**config.mk**
```make
export PLATFORM = ihp-sg13g2
export DESIGN_NAME = alu_seq_flat
export DESIGN_NICKNAME = d
export VERILOG_FILES = /design/src/rtl/alu_seq_if.sv /design/src/rtl/alu_seq.sv /design/src/flat_wrapper.sv
export SDC_FILE = /design/constraint.sdc
export NUM_CORES = 1
export LEC_CHECK = 0
export ABC_AREA = 1
export ABC_CLOCK_PERIOD_IN_PS = 950
export CORE_UTILIZATION = 39
export CTS_BUF_LIST = sg13g2_buf_8
export CTS_CLUSTER_DIAMETER = 200
export DETAILED_ROUTE_END_ITERATION = 10
export DONT_BUFFER_PORTS = 1
export PLACE_DENSITY = 0.52
export REMOVE_ABC_BUFFERS = 1
export SLEW_MARGIN = 20
export SYNTH_ARGS = -nofsm -noshare
export SYNTH_HDL_FRONTEND = slang
export SYNTH_SLANG_ARGS = --single-unit
```
**constraint.sdc**
```tcl
create_clock -name clk -period 0.95 [get_ports clk]
set_input_delay 0.0475 -clock clk [delete_from_list [all_inputs] [get_ports clk]]
set_output_delay 0.0475 -clock clk [all_outputs]
set_load 0.01 [all_outputs]
```
**src/rtl/alu_seq_if.sv**
```systemverilog
// alu_seq_if
// Bundles the request, ALU-control and result signals of the alu_seq
// micro-sequencer.
//   slave  : sequencer side (accepts requests, drives ALU controls, returns result)
//   master : environment side (issues requests, models the ALU, consumes result)
// Signals:
//   req_valid/req_ready/req_fn/req_a/req_b : request handshake and operands
//   alu_op/alu_la/alu_lb/alu_fn/alu_ci/alu_l/alu_h/alu_res_oe : ALU controls
//   alu_result/alu_zero/alu_carry : ALU outputs sampled by the sequencer
//   res_valid/res_data/flags : one-cycle result pulse, result byte, {Z,N,H,C,0000}
interface alu_seq_if;
    logic       req_valid;
    logic       req_ready;
    logic [2:0] req_fn;
    logic [7:0] req_a;
    logic [7:0] req_b;

    logic [7:0] alu_op;
    logic       alu_la;
    logic       alu_lb;
    logic [3:0] alu_fn;
    logic       alu_ci;
    logic       alu_l;
    logic       alu_h;
    logic       alu_res_oe;
    logic [7:0] alu_result;
    logic       alu_zero;
    logic       alu_carry;

    logic       res_valid;
    logic [7:0] res_data;
    logic [7:0] flags;

    modport slave (
        input  req_valid, req_fn, req_a, req_b,
        input  alu_result, alu_zero, alu_carry,
        output req_ready,
        output alu_op, alu_la, alu_lb, alu_fn, alu_ci, alu_l, alu_h, alu_res_oe,
        output res_valid, res_data, flags
    );

    modport master (
        output req_valid, req_fn, req_a, req_b,
        output alu_result, alu_zero, alu_carry,
        input  req_ready,
        input  alu_op, alu_la, alu_lb, alu_fn, alu_ci, alu_l, alu_h, alu_res_oe,
        input  res_valid, res_data, flags
    );
endinterface

```
**src/rtl/alu_seq.sv**
```systemverilog
// alu_seq
// Micro-sequencer in front of the 8-bit nibble-serial ALU. Accepts one
// request (ADD, ADC, SUB, SBC, AND, XOR, OR, CP), walks the ALU through
// load-A, low-nibble and high-nibble cycles, and returns the result byte
// with Game Boy style flags {Z,N,H,C,4'b0} on a one-cycle res_valid pulse.
// Ports:
//   clk   : clock
//   reset : asynchronous, active-high reset
//   bus   : alu_seq_if.slave (request handshake, ALU controls, result)
// Configuration macro:
//   ALU_SEQ_CARRY_OPS_EN : when defined, ADC/SBC consume the stored C flag;
//                          when undefined, ADC == ADD and SBC == SUB.
module alu_seq (
    input  logic      clk,
    input  logic      reset,
    alu_seq_if.slave  bus
);

    localparam logic [1:0] ST_IDLE = 2'd0;
    localparam logic [1:0] ST_LDA  = 2'd1;
    localparam logic [1:0] ST_LO   = 2'd2;
    localparam logic [1:0] ST_HI   = 2'd3;

    localparam logic [2:0] FN_ADD = 3'd0;
    localparam logic [2:0] FN_ADC = 3'd1;
    localparam logic [2:0] FN_SUB = 3'd2;
    localparam logic [2:0] FN_SBC = 3'd3;
    localparam logic [2:0] FN_AND = 3'd4;
    localparam logic [2:0] FN_XOR = 3'd5;
    localparam logic [2:0] FN_OR  = 3'd6;
    localparam logic [2:0] FN_CP  = 3'd7;

    logic [1:0] state;
    logic [2:0] fn_q;
    logic [7:0] a_q;
    logic [7:0] b_q;
    logic       half_q;

    logic       res_valid_q;
    logic [7:0] res_data_q;
    logic [7:0] flags_q;

    logic [3:0] fn_sel;
    logic       ci_sel;
    logic       is_add;
    logic       is_sub;
    logic       h_next;
    logic       c_next;

    // Operation class: add-type and subtract-type ops share flag rules.
    assign is_add = (fn_q == FN_ADD) || (fn_q == FN_ADC);
    assign is_sub = (fn_q == FN_SUB) || (fn_q == FN_SBC) || (fn_q == FN_CP);

    // ALU function encoding {r,s,v,ne} and carry-in for the low nibble.
    // The stored C flag can only change at the end of HI, so reading it
    // during LO yields the value that was current at accept time.
    always_comb begin
        fn_sel = 4'b0000;
        ci_sel = 1'b0;
        case (fn_q)
            FN_AND: fn_sel = 4'b0100;
            FN_OR:  fn_sel = 4'b0010;
            FN_XOR: fn_sel = 4'b1000;
            FN_ADD: ci_sel = 1'b0;
            FN_ADC: begin
`ifdef ALU_SEQ_CARRY_OPS_EN
                ci_sel = flags_q[4];
`else
                ci_sel = 1'b0;
`endif
            end
            FN_SUB, FN_CP: begin
                fn_sel = 4'b0001;
                ci_sel = 1'b1;
            end
            FN_SBC: begin
                fn_sel = 4'b0001;
`ifdef ALU_SEQ_CARRY_OPS_EN
                ci_sel = ~flags_q[4];
`else
                ci_sel = 1'b1;
`endif
            end
            default: begin
                fn_sel = 4'b0000;
                ci_sel = 1'b0;
            end
        endcase
    end

    // Half-carry and carry flags: subtraction reports borrow, which is the
    // inverse of the ALU's carry-out; AND forces H=1 as on the Game Boy.
    always_comb begin
        h_next = 1'b0;
        c_next = 1'b0;
        if (is_add) begin
            h_next = half_q;
            c_next = bus.alu_carry;
        end else if (is_sub) begin
            h_next = ~half_q;
            c_next = ~bus.alu_carry;
        end else if (fn_q == FN_AND) begin
            h_next = 1'b1;
        end
    end

    // Sequencer state, operand latches and registered result/flags.
    always_ff @(posedge clk or posedge reset) begin
        if (reset) begin
            state       <= ST_IDLE;
            fn_q        <= 3'd0;
            a_q         <= 8'h00;
            b_q         <= 8'h00;
            half_q      <= 1'b0;
            res_valid_q <= 1'b0;
            res_data_q  <= 8'h00;
            flags_q     <= 8'h00;
        end else begin
            res_valid_q <= 1'b0;
            case (state)
                ST_IDLE: begin
                    if (bus.req_valid) begin
                        fn_q  <= bus.req_fn;
                        a_q   <= bus.req_a;
                        b_q   <= bus.req_b;
                        state <= ST_LDA;
                    end
                end
                ST_LDA: begin
                    state <= ST_LO;
                end
                ST_LO: begin
                    half_q <= bus.alu_carry;
                    state  <= ST_HI;
                end
                ST_HI: begin
                    res_valid_q <= 1'b1;
                    // CP only compares: the flags come from A-B but A is returned.
                    res_data_q  <= (fn_q == FN_CP) ? a_q : bus.alu_result;
                    flags_q     <= {bus.alu_zero, is_sub, h_next, c_next, 4'b0000};
                    state       <= ST_IDLE;
                end
                default: begin
                    state <= ST_IDLE;
                end
            endcase
        end
    end

    // ALU control lines decoded from the current phase; all zero in IDLE.
    always_comb begin
        bus.alu_op     = 8'h00;
        bus.alu_la     = 1'b0;
        bus.alu_lb     = 1'b0;
        bus.alu_fn     = 4'b0000;
        bus.alu_ci     = 1'b0;
        bus.alu_l      = 1'b0;
        bus.alu_h      = 1'b0;
        bus.alu_res_oe = 1'b0;
        case (state)
            ST_LDA: begin
                bus.alu_op = a_q;
                bus.alu_la = 1'b1;
            end
            ST_LO: begin
                bus.alu_op = b_q;
                bus.alu_lb = 1'b1;
                bus.alu_l  = 1'b1;
                bus.alu_fn = fn_sel;
                bus.alu_ci = ci_sel;
            end
            ST_HI: begin
                bus.alu_h      = 1'b1;
                bus.alu_res_oe = 1'b1;
                bus.alu_fn     = fn_sel;
            end
            default: begin
                bus.alu_op = 8'h00;
            end
        endcase
    end

    assign bus.req_ready = (state == ST_IDLE);
    assign bus.res_valid = res_valid_q;
    assign bus.res_data  = res_data_q;
    assign bus.flags     = flags_q;

endmodule

```
**src/flat_wrapper.sv**
```systemverilog
// flat-port wrapper written by rule: the top's interface ports become plain ports
module alu_seq_flat 
  (clk, reset, bus_req_valid, bus_req_fn, bus_req_a, bus_req_b, bus_alu_result, bus_alu_zero, bus_alu_carry, bus_req_ready, bus_alu_op, bus_alu_la, bus_alu_lb, bus_alu_fn, bus_alu_ci, bus_alu_l, bus_alu_h, bus_alu_res_oe, bus_res_valid, bus_res_data, bus_flags);
  alu_seq_if bus_i ();
  input  logic clk;
  input  logic reset;
  input wire logic [$bits(bus_i.req_valid)-1:0] bus_req_valid;
  input wire logic [$bits(bus_i.req_fn)-1:0] bus_req_fn;
  input wire logic [$bits(bus_i.req_a)-1:0] bus_req_a;
  input wire logic [$bits(bus_i.req_b)-1:0] bus_req_b;
  input wire logic [$bits(bus_i.alu_result)-1:0] bus_alu_result;
  input wire logic [$bits(bus_i.alu_zero)-1:0] bus_alu_zero;
  input wire logic [$bits(bus_i.alu_carry)-1:0] bus_alu_carry;
  output wire logic [$bits(bus_i.req_ready)-1:0] bus_req_ready;
  output wire logic [$bits(bus_i.alu_op)-1:0] bus_alu_op;
  output wire logic [$bits(bus_i.alu_la)-1:0] bus_alu_la;
  output wire logic [$bits(bus_i.alu_lb)-1:0] bus_alu_lb;
  output wire logic [$bits(bus_i.alu_fn)-1:0] bus_alu_fn;
  output wire logic [$bits(bus_i.alu_ci)-1:0] bus_alu_ci;
  output wire logic [$bits(bus_i.alu_l)-1:0] bus_alu_l;
  output wire logic [$bits(bus_i.alu_h)-1:0] bus_alu_h;
  output wire logic [$bits(bus_i.alu_res_oe)-1:0] bus_alu_res_oe;
  output wire logic [$bits(bus_i.res_valid)-1:0] bus_res_valid;
  output wire logic [$bits(bus_i.res_data)-1:0] bus_res_data;
  output wire logic [$bits(bus_i.flags)-1:0] bus_flags;
  assign bus_i.req_valid = bus_req_valid;
  assign bus_i.req_fn = bus_req_fn;
  assign bus_i.req_a = bus_req_a;
  assign bus_i.req_b = bus_req_b;
  assign bus_i.alu_result = bus_alu_result;
  assign bus_i.alu_zero = bus_alu_zero;
  assign bus_i.alu_carry = bus_alu_carry;
  assign bus_req_ready = bus_i.req_ready;
  assign bus_alu_op = bus_i.alu_op;
  assign bus_alu_la = bus_i.alu_la;
  assign bus_alu_lb = bus_i.alu_lb;
  assign bus_alu_fn = bus_i.alu_fn;
  assign bus_alu_ci = bus_i.alu_ci;
  assign bus_alu_l = bus_i.alu_l;
  assign bus_alu_h = bus_i.alu_h;
  assign bus_alu_res_oe = bus_i.alu_res_oe;
  assign bus_res_valid = bus_i.res_valid;
  assign bus_res_data = bus_i.res_data;
  assign bus_flags = bus_i.flags;
  alu_seq u_core (.clk(clk), .reset(reset), .bus(bus_i));
endmodule
```
**ihp-sg13g2_excerpts/config.mk**
```make
# Some lines of ihp-sg13g2/config.mk
# A value set with ?= is a default, which the design's own settings replace.
export DONT_USE_CELLS += \
sg13g2_lgcp_1 \
sg13g2_sighold \
sg13g2_slgcp_1 \
sg13g2_dfrbp_2
export CORE_MARGIN ?= 17.5
export PLACE_DENSITY ?= 0.65
export MIN_ROUTING_LAYER    ?= Metal2
export MAX_ROUTING_LAYER    ?= Metal5
```
**ihp-sg13g2_excerpts/tech.lef**
```lef
# Some lines of ihp-sg13g2/lef/sg13g2_tech.lef
LAYER Metal1
  TYPE ROUTING ;
  DIRECTION HORIZONTAL ;
  PITCH 0.42 ;
  WIDTH 0.16 ;
END Metal1
LAYER Metal2
  TYPE ROUTING ;
  DIRECTION VERTICAL ;
  PITCH 0.48 ;
  WIDTH 0.20 ;
END Metal2
LAYER Metal3
  TYPE ROUTING ;
  DIRECTION HORIZONTAL ;
  PITCH 0.42 ;
  WIDTH 0.20 ;
END Metal3
LAYER Metal4
  TYPE ROUTING ;
  DIRECTION VERTICAL ;
  PITCH 0.48 ;
  WIDTH 0.20 ;
END Metal4
LAYER Metal5
  TYPE ROUTING ;
  DIRECTION HORIZONTAL ;
  PITCH 0.42 ;
  WIDTH 0.20 ;
END Metal5
# Some lines of ihp-sg13g2/lef/sg13g2_stdcell.lef
SITE CoreSite
  CLASS CORE ;
  SIZE 0.48 BY 3.78 ;
END CoreSite
```
**ihp-sg13g2_excerpts/setRC.tcl**
```tcl
# Some lines of ihp-sg13g2/setRC.tcl
# Resistance in kohm and capacitance in pF, per um of wire. Final timing uses extracted values instead.
set_layer_rc -layer Metal2 -resistance 2.53519E-03 -capacitance 1.69121E-04
set_layer_rc -layer Metal3 -resistance 1.54329E-03 -capacitance 1.82832E-04
set_layer_rc -layer Metal4 -resistance 6.31424E-04 -capacitance 1.66454E-04
set_layer_rc -layer Metal5 -resistance 6.84051E-04 -capacitance 8.57431E-05
set_wire_rc -signal -resistance 2.07259E-03 -capacitance 1.73072E-04
set_wire_rc -clock -resistance 2.48603E-03 -capacitance 1.44812E-04
```
**ihp-sg13g2_excerpts/cells.lib**
```liberty
/* Parts of the Liberty data used for synthesis and timing (excerpt, values as in the source).
   Cells: for some kinds of gate, the type with the most instances after synthesis of run 1. It also
   covers part of the worst setup path after layout of run 1. Delay tables are given for some arcs
   of that path, cut to the rows and columns near its slews and loads. Everything else is left out.
   */
/* ihp-sg13g2/lib/sg13g2_stdcell_typ_1p20V_25C.lib */
library (sg13g2_stdcell_typ_1p20V_25C) {
  delay_model : table_lookup;
  capacitive_load_unit (1,pf);
  leakage_power_unit : "1pW";
  time_unit : "1ns";
  voltage_unit : "1V";
  input_threshold_pct_fall : 50;
  input_threshold_pct_rise : 50;
  nom_temperature : 25;
  nom_voltage : 1.2;
  output_threshold_pct_fall : 50;
  output_threshold_pct_rise : 50;
  slew_lower_threshold_pct_fall : 20;
  slew_lower_threshold_pct_rise : 20;
  slew_upper_threshold_pct_fall : 80;
  slew_upper_threshold_pct_rise : 80;
  operating_conditions (sg13g2_stdcell_typ_1p20V_25C) {
    process : 1;
    temperature : 25;
    voltage : 1.2;
  }
  lu_table_template (TIMING_DELAY_7x7ds1) {
    variable_1 : input_net_transition;
    variable_2 : total_output_net_capacitance;
  }
  cell (sg13g2_a21oi_2) {
    area : 14.5152;
    cell_leakage_power : 228.946;
    pin (Y) {
      direction : "output";
      function : "!((A1*A2)+B1)";
    }
    pin (A1) {
      direction : "input";
      capacitance : 0.00581304;
    }
    pin (A2) {
      direction : "input";
      capacitance : 0.00608028;
    }
    pin (B1) {
      direction : "input";
      capacitance : 0.00564011;
    }
  }
  cell (sg13g2_buf_4) {
    area : 14.5152;
    pin (X) {
      direction : "output";
      function : "A";
      timing () {
        related_pin : "A";
        timing_sense : positive_unate;
        timing_type : combinational;
        cell_fall (TIMING_DELAY_7x7ds1) {
          index_1 ("0.0186, 0.0966");
          index_2 ("0.001, 0.0936");
          values ( \
            "0.0624446, 0.126646", \
            "0.0998451, 0.165055" \
          );
        }
      }
    }
    pin (A) {
      direction : "input";
      capacitance : 0.00370215;
    }
  }
  cell (sg13g2_dfrbpq_1) {
    area : 48.9888;
    cell_leakage_power : 510.516;
    pin (Q) {
      direction : "output";
      function : "IQ";
    }
    pin (CLK) {
      direction : "input";
      capacitance : 0.00276968;
    }
    pin (D) {
      direction : "input";
      capacitance : 0.00141962;
    }
    pin (RESET_B) {
      direction : "input";
      capacitance : 0.00508666;
    }
    ff (IQ,IQN) {
      clear : "RESET_B'";
      clocked_on : "CLK";
      next_state : "D";
    }
  }
  cell (sg13g2_dfrbpq_2) {
    area : 50.8032;
    pin (Q) {
      direction : "output";
      function : "IQ";
      timing () {
        related_pin : "CLK";
        timing_sense : non_unate;
        timing_type : rising_edge;
        cell_rise (TIMING_DELAY_7x7ds1) {
          index_1 ("0.0186, 0.0966");
          index_2 ("0.001, 0.0468, 0.078");
          values ( \
            "0.167479, 0.239245, 0.282804", \
            "0.205028, 0.276785, 0.320311" \
          );
        }
      }
    }
    pin (CLK) {
      direction : "input";
      capacitance : 0.00277906;
    }
    pin (D) {
      direction : "input";
      capacitance : 0.00142328;
    }
    pin (RESET_B) {
      direction : "input";
      capacitance : 0.00513072;
    }
    ff (IQ,IQN) {
      clear : "RESET_B'";
      clocked_on : "CLK";
      next_state : "D";
    }
  }
  cell (sg13g2_inv_1) {
    area : 5.4432;
    cell_leakage_power : 63.0032;
    pin (Y) {
      direction : "output";
      function : "!(A)";
    }
    pin (A) {
      direction : "input";
      capacitance : 0.00286745;
    }
  }
  cell (sg13g2_inv_4) {
    area : 10.8864;
    pin (Y) {
      direction : "output";
      function : "!(A)";
      timing () {
        related_pin : "A";
        timing_sense : negative_unate;
        timing_type : combinational;
        cell_fall (TIMING_DELAY_7x7ds1) {
          index_1 ("0.0186, 0.0966");
          index_2 ("0.001, 0.0936");
          values ( \
            "0.0162646, 0.0721143", \
            "0.0319803, 0.117677" \
          );
        }
      }
    }
    pin (A) {
      direction : "input";
      capacitance : 0.0112211;
    }
  }
  cell (sg13g2_nand2_1) {
    area : 7.2576;
    cell_leakage_power : 81.2456;
    pin (Y) {
      direction : "output";
      function : "!(A*B)";
    }
    pin (A) {
      direction : "input";
      capacitance : 0.00288593;
    }
    pin (B) {
      direction : "input";
      capacitance : 0.00297812;
    }
  }
  cell (sg13g2_nor2_2) {
    area : 10.8864;
    cell_leakage_power : 165.861;
    pin (Y) {
      direction : "output";
      function : "!(A+B)";
    }
    pin (A) {
      direction : "input";
      capacitance : 0.00580332;
    }
    pin (B) {
      direction : "input";
      capacitance : 0.00560432;
    }
  }
  cell (sg13g2_o21ai_1) {
    area : 9.072;
    pin (Y) {
      direction : "output";
      function : "!((A1+A2)*B1)";
      timing () {
        related_pin : "A1";
        timing_sense : negative_unate;
        timing_type : combinational;
        cell_rise (TIMING_DELAY_7x7ds1) {
          index_1 ("0.0186, 0.0966");
          index_2 ("0.001, 0.0234");
          values ( \
            "0.0668415, 0.223627", \
            "0.0953483, 0.256032" \
          );
        }
      }
    }
    pin (A1) {
      direction : "input";
      capacitance : 0.00337155;
    }
    pin (A2) {
      direction : "input";
      capacitance : 0.0033406;
    }
    pin (B1) {
      direction : "input";
      capacitance : 0.00320963;
    }
  }
}
```
== The excerpt's cells in the synthesized netlist of run 1 ==
{| class="wikitable"
|+ Cells by type
! cell !! count !! area (µm²)
|-
| nand2_1 || 42 || 304.8
|-
| dfrbpq_1 || 35 || 1714.6
|-
| inv_1 || 20 || 108.9
|-
| a21oi_2 || 17 || 246.8
|-
| nor2_2 || 16 || 174.2
|-
| o21ai_1 || 11 || 99.8
|-
| other types (14) || 58 || 631.4
|-
| total || 199 || 3280.4
|}

== Cell delays on the worst setup path of the routed design of run 1 ==
Extracted parasitics: loads include the wires, and delays are computed at the effective capacitance, not at the whole load.

* Path kind: reg-to-output
* Clock arrival at the launching flip-flop: 0.1682 ns

{| class="wikitable"
|+ Arcs
! cell !! pins !! transitions !! input wire delay (ns) !! slew at the input (ns) !! fanout !! output load (pF) !! cell delay (ns) !! output arrival (ns)
|-
| dfrbpq_2 || CLK->Q || rise->rise || 0.0000 || 0.0260 || 4 || 0.0306 || 0.2172 || 0.3854
|-
| inv_4 || A->Y || rise->fall || 0.0004 || 0.0730 || 6 || 0.0274 || 0.0490 || 0.4348
|-
| nor2_2 || A->Y || fall->rise || 0.0001 || 0.0352 || 2 || 0.0100 || 0.0718 || 0.5067
|-
| inv_2 || A->Y || rise->fall || 0.0001 || 0.0621 || 3 || 0.0132 || 0.0453 || 0.5521
|-
| buf_4 || A->X || fall->fall || 0.0001 || 0.0325 || 8 || 0.0417 || 0.0969 || 0.6492
|-
| o21ai_1 || A1->Y || fall->rise || 0.0008 || 0.0454 || 1 || 0.0154 || 0.1783 || 0.8283
|}

* Arrival time: 0.8285 ns
* Data required time: 0.9025 ns
* Setup slack: 0.0740 ns

==> results of run 1 <==
[Yosys cell counts, drive strengths merged]
library cell and number:
a21oi 19, buf 13, dfrbpq 35, inv 24, mux2 3, nand2 46, nand2b 10, nand3 11
nor2 22, nor2b 1, nor3 3, o21ai 11, tielo 1
[report_power, final]
part           switching [uW]  total (uW)  internal [uW]
logic                    1080        1800            712
clock network             415        1130            710
registers                 342        3310           2970
[state kept, by name, summed over array words and instances (netlist names)]
| signal | count |
|---|---|
| u_core.fn_q | 3 |
| u_core.bus.res_valid | 1 |
| u_core.bus.flags | 4 |
| u_core.half_q | 1 |
| u_core.state | 2 |
| u_core.b_q | 8 |
| u_core.bus.res_data | 8 |
| u_core.a_q | 8 |
[metal layers]
metal   vias up  routed length [um]  track usage
Metal4        0                  20            0
Metal3        4                2780       0.0880
Metal1      738                   -            -
Metal5        -                   0            0
Metal2      582                3590        0.147
[metrics by stage]
| stage | hold slack [ns] | TNS, ns | std cells | worst slack (ns) | util |
|---|---|---|---|---|---|
| floorplan | 0.147 | -2.69 | 189 | -0.179 | - |
| global placement | 0.155 | 0 | 210 | 0.112 | 0.414 |
| detailed placement | 0.156 | 0 | 210 | 0.0697 | 0.414 |
| CTS | 0.00863 | 0 | 245 | 0.0117 | 0.488 |
| global route | 0.00361 | 0 | 248 | 0.00105 | 0.492 |
| finish | 0.0172 | 0 | 248 | 0.0740 | 0.492 |
[cell families (layout without fill, tap and decap cells)]
| logic type | after synthesis | after routing | share of synthesized area |
|---|---|---|---|
| multiplexers | 3 | 3 | 0.0166 |
| flip-flops | 35 | 35 | 0.523 |
| buffers and inverters | 37 | 83 | 0.106 |
| AO/OA/AOI/OAI | 30 | 30 | 0.111 |
| other | 1 | 4 | 0.00221 |
| AND/OR/NAND/NOR | 93 | 93 | 0.242 |
[what timing repair did]
item	CTS	global route
hold buffers	21	0
cloned	0	0
hold endpoints to repair	21	0
setup buffers	0	3
setup endpoints to repair	8	9
pin swaps	1	2
gates resized for setup	2	3
[final cells by class]
| class | count | area, um2 | area share |
|---|---|---|---|
| Clock buffer | 9 | 212 | 0.0544 |
| Clock inverter | 5 | 27.2 | 0.00698 |
| Inverter | 24 | 142 | 0.0363 |
| Multi-Input combinational cell | 126 | 1220 | 0.312 |
| Sequential cell | 35 | 1720 | 0.441 |
| Tie cell | 4 | 29.0 | 0.00745 |
| Timing Repair Buffer | 45 | 555 | 0.142 |
[final timing paths]
path                                  from                      to  slack (ns)  cells after the start
max                        u_core.state[1]           bus_alu_op[3]        0.07                      5
min                          bus_req_fn[2]          u_core.fn_q[2]        0.02                      1
min in group asynchronous            reset  u_core.bus.res_data[0]        0.14                      1
max reg2reg                u_core.state[1]           u_core.a_q[6]        0.09                      5
max in group asynchronous            reset           u_core.a_q[6]        0.48                      3
min reg2reg                u_core.state[0]         u_core.state[0]        0.29                      1
==> results.md, run 1 <==
- Status: finished, final reports clean
- Fmax: 1.14 GHz
- Routed Antenna Nets: 0
- Layout Skew: 0.00171 ns
- CTS Root Cell: buf_8
- DIE AREA: 16100 um2
- WS Path Type: flop to primary output
- Dominant cell type by area after synthesis: dfrbpq_1
- Max-fanout violation count: 0
- Yosys warns: 1
- Post-detailed-route wirelength per cell: 25.8 um
- Tapcells: 0
- CP Buf/Inv Count: 3
- Post-Synthesis Cell Area: 3280 um2
- Vias per Instance: 5.34
- Largest net degree at the start of global routing: 9
- First-pass GRT wire length: 9630 um
- Starting density of the core: 0.414
- Area delta synth->final: 18.9%
- Pwr/cell area: 1600 nW/um2
- Final instance area: 3900 um2
- Post-DP Area: 3280 um2
- Ranking of synthesized cells by area: dfrbpq_1 52%, nand2_1 9.3%, a21oi_2 7.5%, nor2_2 5.3%, inv_1 3.3%
- Leakage: 0.276 uW
- # setup viols final: 0
- Final wirelength: 6390 um
- Share of the synthesized area in the top cell type: 0.523
- Reg clk slew, reported paths: 0.03 ns
- Seq cells post-synth: 35
- DRC: 0
- Gr usage total: 0.0569
- Max Slew Vio Count: 0
- Grt ovf: 0
- Drt first-iter violations: 51
- DR vias: 1324
- I/O Pins: 68
- Final hold violations: 0
- H-tree depth: 3
- Crit share post-route: 0.922
- Initial antenna violation count: 0
- Antenna cells: 0
- RSZ-0062 raised after global routing: no
- Critical path's top delay family: flip-flops
- Post-layout nets: 277
- Worst path slowest cell: dfrbpq_2
- Layout fillers: 470
- Setup crit end kind: primary output
- Worst Path Max Fanout: 8
- CTS tree: done
- Max Cap Viol: 0
- Synth unique cells: 20
- Worst Tran Pin Value: 0.245 ns
- Share of layout cells above drive strength 1: 0.250
- Core ar.: 7930 um2
- Final Power: 6230 uW
- Number of global-route vias before repair: 1384
- Worst path cell trace: inv_4 > nor2_2 > inv_2 > buf_4 > o21ai_1
- Hold crit path type: input port to flop
- DIE HEIGHT: 127 um
- Startpoint types: flop
- Slew HR: 0.902
- Maximum VDD drop: 9.30 mV
- CTS buffer count: 9
- Row Count: 23
- CTS sink count: 35
- Drt pass-1 iters: 4
- Average size of a mapped cell: 16.5 um2
- Synth Instances: 199
- Skew-Pair Late Insertion Delay: 0.17 ns
- Port bufs: 0
- Largest stage delay on the critical path: 0.22 ns
- Commonest non-fill, non-tap cell in the layout: nand2_1
- Final Critical Period: 0.876 ns
- Crit path required time: 0.90 ns
- Most frequent cells in the layout: 42 x nand2_1, 33 x dfrbpq_1, 25 x inv_1
- Detailed placer's ending HPWL: 5100 um
- Clk buf depth: 2
- Routability congestion estimate from global placement: 0.508
- Post-synthesis sequential area ratio: 0.523
- Die X: 127 um
- Worst endpoint data arrival time: 0.83 ns
(Power assumes the default switching activity.)
==> run 2: changes to the inputs <==
Settings changed: CTS_BUF_LIST sg13g2_buf_8 to default.
==> results.md, run 2 (synthesis gave the netlist of run 1 again) <==
- Routed Antenna Nets: 0 (unchanged)
- Grt ovf: 0 (unchanged)
- Final WS setup: 0.0510 ns (-0.0230 ns)
- Most frequent cells in the layout: 38 x nand2_1, 33 x dfrbpq_1, 28 x dlygate4sd3_1
- Layout Skew: 0.00468 ns (+0.00297 ns)
- Largest net degree at the start of global routing: 9 (unchanged)
- Commonest non-fill, non-tap cell in the layout: nand2_1
- Pwr/cell area: 1490 nW/um2 (-6.7%)
- Startpoint types: flop
- Metal4 WL post-DR: 84 um (+320%)
- Place WS: 0.0697 ns (unchanged)
- Slew HR: 0.902 (about the same)
- Drt first-iter violations: 69 (+35%)
- Maximum VDD drop: 8.21 mV (-12%)
- Final std cells w/o fill: 258 (+4.0%)
- HP Start: bus_alu_carry
- DIE HEIGHT: 127 um (unchanged)
- Worst endpoint data arrival time: 0.85 ns (+0.02 ns)
- Final Util: 0.505 (+0.0137)
- Placed insts: 210 (unchanged)
- Worst Path Max Fanout: 5 (-3)
- Starting density of the core: 0.414 (unchanged)
- Antenna cells: 0 (unchanged)
- Port bufs: 0 (unchanged)
- Post-layout nets: 287 (+3.6%)
- CTS buffer count: 9 (unchanged)
- Routability congestion estimate from global placement: 0.508 (unchanged)
- Hold Slack: 0.00940 ns (-0.00776 ns)
- Gr usage total: 0.0587 (+0.00180)
- Post-detailed-route wirelength per cell: 25.2 um (-2.1%)
- DIE AREA: 16100 um2 (unchanged)
- DRC: 0 (unchanged)
- Post-DP Area: 3280 um2 (unchanged)
- Final hold violations: 0 (unchanged)
- Core ar.: 7930 um2 (unchanged)
- Drt pass-1 iters: 4 (unchanged)
- Vias per Instance: 5.31 (-0.61%)
- Max-fanout violation count: 0 (unchanged)
- Final instance area: 4010 um2 (+2.8%)
- Setup crit end kind: primary output
- RSZ-0062 raised after global routing: yes
- Leakage: 0.275 uW (-0.51%)
- Reg clk slew, reported paths: 0.04 ns (about the same)
- Share of layout cells above drive strength 1: 0.279 (+0.0291)
- Row Count: 23 (unchanged)
- Max Slew Vio Count: 0 (unchanged)
- Area delta synth->final: 22.2%
- Hold crit path type: input port to flop
- CP startpoint: u_core.fn_q[0]
- CTS Root Cell: buf_4
- Die X: 127 um (unchanged)
- Crit path required time: 0.90 ns (about the same)
- CTS tree: done
- WS Path Type: flop to primary output
- Final Critical Period: 0.899 ns (+0.0230 ns)
- H-tree depth: 3 (unchanged)
- Number of global-route vias before repair: 1434 (+3.6%)
- Worst Tran Pin Value: 0.245 ns (+0.000374 ns)
- Skew-Pair Late Insertion Delay: 0.22 ns (+0.05 ns)
- CTS sink count: 35 (unchanged)
- Worst r2r src: u_core.state[1]
- # setup viols final: 0 (unchanged)
- Metal3 WL: 2830 um (+1.7%)
- Status: finished, final reports clean
- Max Cap Viol: 0 (unchanged)
- Clk buf depth: 2 (unchanged)
- Detailed placer's ending HPWL: 5100 um (unchanged)
- Final wirelength: 6510 um (+1.9%)
- DR vias: 1369 (+3.4%)
- I/O Pins: 68 (unchanged)
- Fmax: 1.11 GHz (-2.6%)
- Metal2 WL: 3600 um (+0.25%)
- Tapcells: 0 (unchanged)
- First-pass GRT wire length: 9990 um (+3.7%)
- Initial antenna violation count: 0 (unchanged)
- Crit share post-route: 0.946 (+0.0242)
==> run 2: changes by cell type in the layout (fill, tap and decap cells not counted), sizes merged <==
cell         before  now
dlygate4sd3      21   28
buf              33   36
==> run 2: worst paths after layout <==
kind	end	cells after the start	slack (ns)
setup / recovery	bus_alu_fn[0]	4	0.05
max in group asynchronous	u_core.b_q[5]	3	0.53
setup reg to reg	u_core.a_q[7]	5	0.07
hold reg to reg	u_core.state[0]	1	0.30
hold / removal	u_core.bus.flags[4]	4	0.009
min in group asynchronous	u_core.bus.res_data[2]	1	0.09
==> run 2: critical path: stages (launching register included) <==
cell and delay (ns):
dfrbpq_1 0.20, inv_1 0.07, nand2_2 0.06, nand2_1 0.14, nor2_1 0.16
==> run 2: layer usage <==
layer   up-vias  share of wire  track usage
Metal1      754              -            -
Metal2      603           0.55        0.153
Metal3       12           0.43       0.0898
Metal4        0          0.013            0
Metal5        -              0            0
==> run 2: final cells by class <==
cell class / count / area [um2]
Timing Repair Buffer: 55 / 728
Tie cell: 4 / 29.0
Fill cell: 449 / 3920
Multi-Input combinational cell: 126 / 1230
Clock inverter: 5 / 27.2
Sequential cell: 35 / 1720
Inverter: 24 / 142
Clock buffer: 9 / 131
==> run 2: metrics by stage <==
| stage | total power [uW] | setup TNS, ns |
|---|---|---|
| after floorplan | 4460 | -2.69 |
| after global placement | 5010 | 0 |
| after detailed placement | 5060 | 0 |
| after CTS | 5920 | 0 |
| after global routing | 6410 | -0.213 |
| final | 5970 | 0 |
==> run 2: what timing repair did <==
item                                   in CTS  in global routing
pin swaps                                   2                  3
setup endpoints to repair                   9                 24
resized for setup                           4                 14
hold buffers                               25                  3
endpoints found under the hold margin      26                  3
setup buffers                               3                  3
==> run 2: power breakdown <==
part           total, uW  internal, uW  switching [uW]
clock                720           363             357
combinational       1950           822            1130
sequential          3300          2960             338
total               5970          4140            1830
==> run 3: changes to the inputs <==
Settings changed: CORE_ASPECT_RATIO from default to 1.5.
==> results.md, run 3 (synthesis gave the netlist of run 1 again) <==
- WS Path Type: flop to primary output
- Skew-Pair Late Insertion Delay: 0.23 ns (about the same)
- Drt first-iter violations: 69 (unchanged)
- CTS tree: done
- Leakage: 0.283 uW (+2.8%)
- Gr usage total: 0.0625 (+0.00379)
- CTS buffer count: 9 (unchanged)
- Final wirelength: 6690 um (+2.6%)
- Final Util: 0.501 (-0.00449)
- Drt pass-1 iters: 4 (unchanged)
- Startpoint types: flop
- Post-DP Area: 3320 um2 (+1.2%)
- First-pass GRT wire length: 10600 um (+6.3%)
- Tapcells: 0 (unchanged)
- Clk buf depth: 2 (unchanged)
- Largest stage delay on the critical path: 0.21 ns (about the same)
- Fmax: 1.10 GHz (-0.86%)
- Hold crit path type: input port to flop
- RSZ-0062 raised after global routing: yes
- Layout fillers: 476 (+6.0%)
- DRC: 0 (unchanged)
- Layout Skew: 0.00367 ns (-0.00101 ns)
- Max-fanout violation count: 0 (unchanged)
- DIE HEIGHT: 147 um (+16%)
- Status: finished, final reports clean
- I/O Pins: 68 (unchanged)
- Routability congestion estimate from global placement: 0.505 (-0.69%)
- Reg clk slew, reported paths: 0.04 ns (about the same)
- Pwr/cell area: 1480 nW/um2 (-0.58%)
- Routed Antenna Nets: 0 (unchanged)
- Detailed placer's ending HPWL: 5240 um (+2.8%)
- Max Cap Viol: 0 (unchanged)
- CTS Root Cell: buf_4
- Port bufs: 0 (unchanged)
- Worst Path Max Fanout: 8 (+3)
- Largest net degree at the start of global routing: 9 (unchanged)
- Final instance area: 4090 um2 (+1.9%)
- CP Buf/Inv Count: 3 (+2)
- Starting density of the core: 0.402 (-0.0115)
- Row Count: 29 (+26%)
- Vias per Instance: 5.50 (+3.7%)
- Die X: 110 um (-13%)
- Final Critical Period: 0.907 ns (+0.00783 ns)
- Final hold violations: 0 (unchanged)
- Share of layout cells above drive strength 1: 0.270 (-0.00880)
- Crit share post-route: 0.955 (+0.00824)
- Max Slew Vio Count: 0 (unchanged)
- Area delta synth->final: 24.6%
- Post-layout nets: 288 (+0.35%)
- # setup viols final: 0 (unchanged)
- Footprint of the multi-input gates: 1230 um2 (-0.59%)
- Setup crit end kind: primary output
- Antenna cells: 0 (unchanged)
- DIE AREA: 16200 um2 (+0.82%)
- Most frequent cells in the layout: 41 x nand2_1, 33 x dfrbpq_1, 30 x dlygate4sd3_1
- Place WS: 0.115 ns (+0.0455 ns)
- Commonest non-fill, non-tap cell in the layout: nand2_1
- Maximum VDD drop: 12.7 mV (+55%)
- H-tree depth: 3 (unchanged)
- Number of global-route vias before repair: 1530 (+6.7%)
- Final Power: 6050 uW (+1.4%)
- Final WS setup: 0.0431 ns (-0.00783 ns)
- Worst endpoint data arrival time: 0.86 ns (about the same)
- CTS sink count: 35 (unchanged)
- Post-detailed-route wirelength per cell: 25.8 um (+2.2%)
- Worst Tran Pin Value: 0.238 ns (-0.00748 ns)
- DR vias: 1425 (+4.1%)
- Initial antenna violation count: 0 (unchanged)
- Grt ovf: 0 (unchanged)
- Core ar.: 8160 um2 (+2.9%)
- Worst path slowest cell: dfrbpq_2
- Critical path's top delay family: flip-flops
- Crit path required time: 0.90 ns (about the same)
- Register area: 1720 um2 (unchanged)
- Worst path cell trace: inv_4 > nor2_2 > inv_2 > buf_8 > o21ai_1
- Slew HR: 0.905 (+0.00298)
[run 3: changes by cell type in the layout (fill, tap and decap cells not counted), sizes merged]
cell,change
dlygate4sd3,+2
buf,-1
[run 3: stage by stage]
step / hold slack, ns / setup TNS [ns] / cells
finish: 0.0545 / 0 / 259
global route: 0.0417 / -0.147 / 259
CTS: 0.000161 / 0 / 251
detailed placement: 0.159 / 0 / 208
global placement: 0.157 / 0 / 208
floorplan: 0.147 / -2.69 / 189
[run 3: power breakdown]
| group | internal, uW | switching [uW] | total, uW |
|---|---|---|---|
| Clock | 362 | 359 | 721 |
| Sequential | 2960 | 328 | 3290 |
| Combinational | 876 | 1170 | 2040 |
| Total | 4200 | 1850 | 6050 |
[run 3: path summary, 6_finish.rpt]
path / start / cells past startpoint / endpoint / slack [ns]
min in group asynchronous: reset / 1 / u_core.bus.flags[7] / 0.10
min: bus_req_valid / 3 / u_core.b_q[5] / 0.05
max: u_core.state[1] / 5 / bus_alu_op[0] / 0.04
min reg2reg: u_core.b_q[5] / 2 / u_core.b_q[5] / 0.31
max in group asynchronous: reset / 3 / u_core.a_q[4] / 0.52
max reg2reg: u_core.state[1] / 7 / u_core.a_q[0] / 0.08
[run 3: final cells by class]
class                   count  area share
clock inverters             5     0.00666
flip-flops and latches     35       0.421
repair buffers             56       0.199
tie cells                   4     0.00710
multi-input cells         126       0.300
clock buffers               9      0.0320
inverters                  24      0.0346
[run 3: tightest hold or removal path, cell delays in order]
cell	delay, ns
nand2_2	0.03
buf_4	0.11
a21oi_2	0.06
[run 3: repair_timing]
action	4_1_cts	5_1_grt
resized for setup	5	8
endpoints found under the hold margin	28	3
endpoints found under the setup margin	8	9
setup buffers	2	5
pin swaps	2	2
hold buffers	27	3
[run 3: per-layer routing]
| metal | routed length, um | up-vias | GRT usage | part of all wire |
|---|---|---|---|---|
| Metal2 | 3890 | 633 | 0.178 | 0.58 |
| Metal4 | 81 | 0 | 0 | 0.012 |
| Metal5 | 0 | - | 0 | 0 |
| Metal1 | - | 766 | - | - |
| Metal3 | 2710 | 26 | 0.0852 | 0.41 |
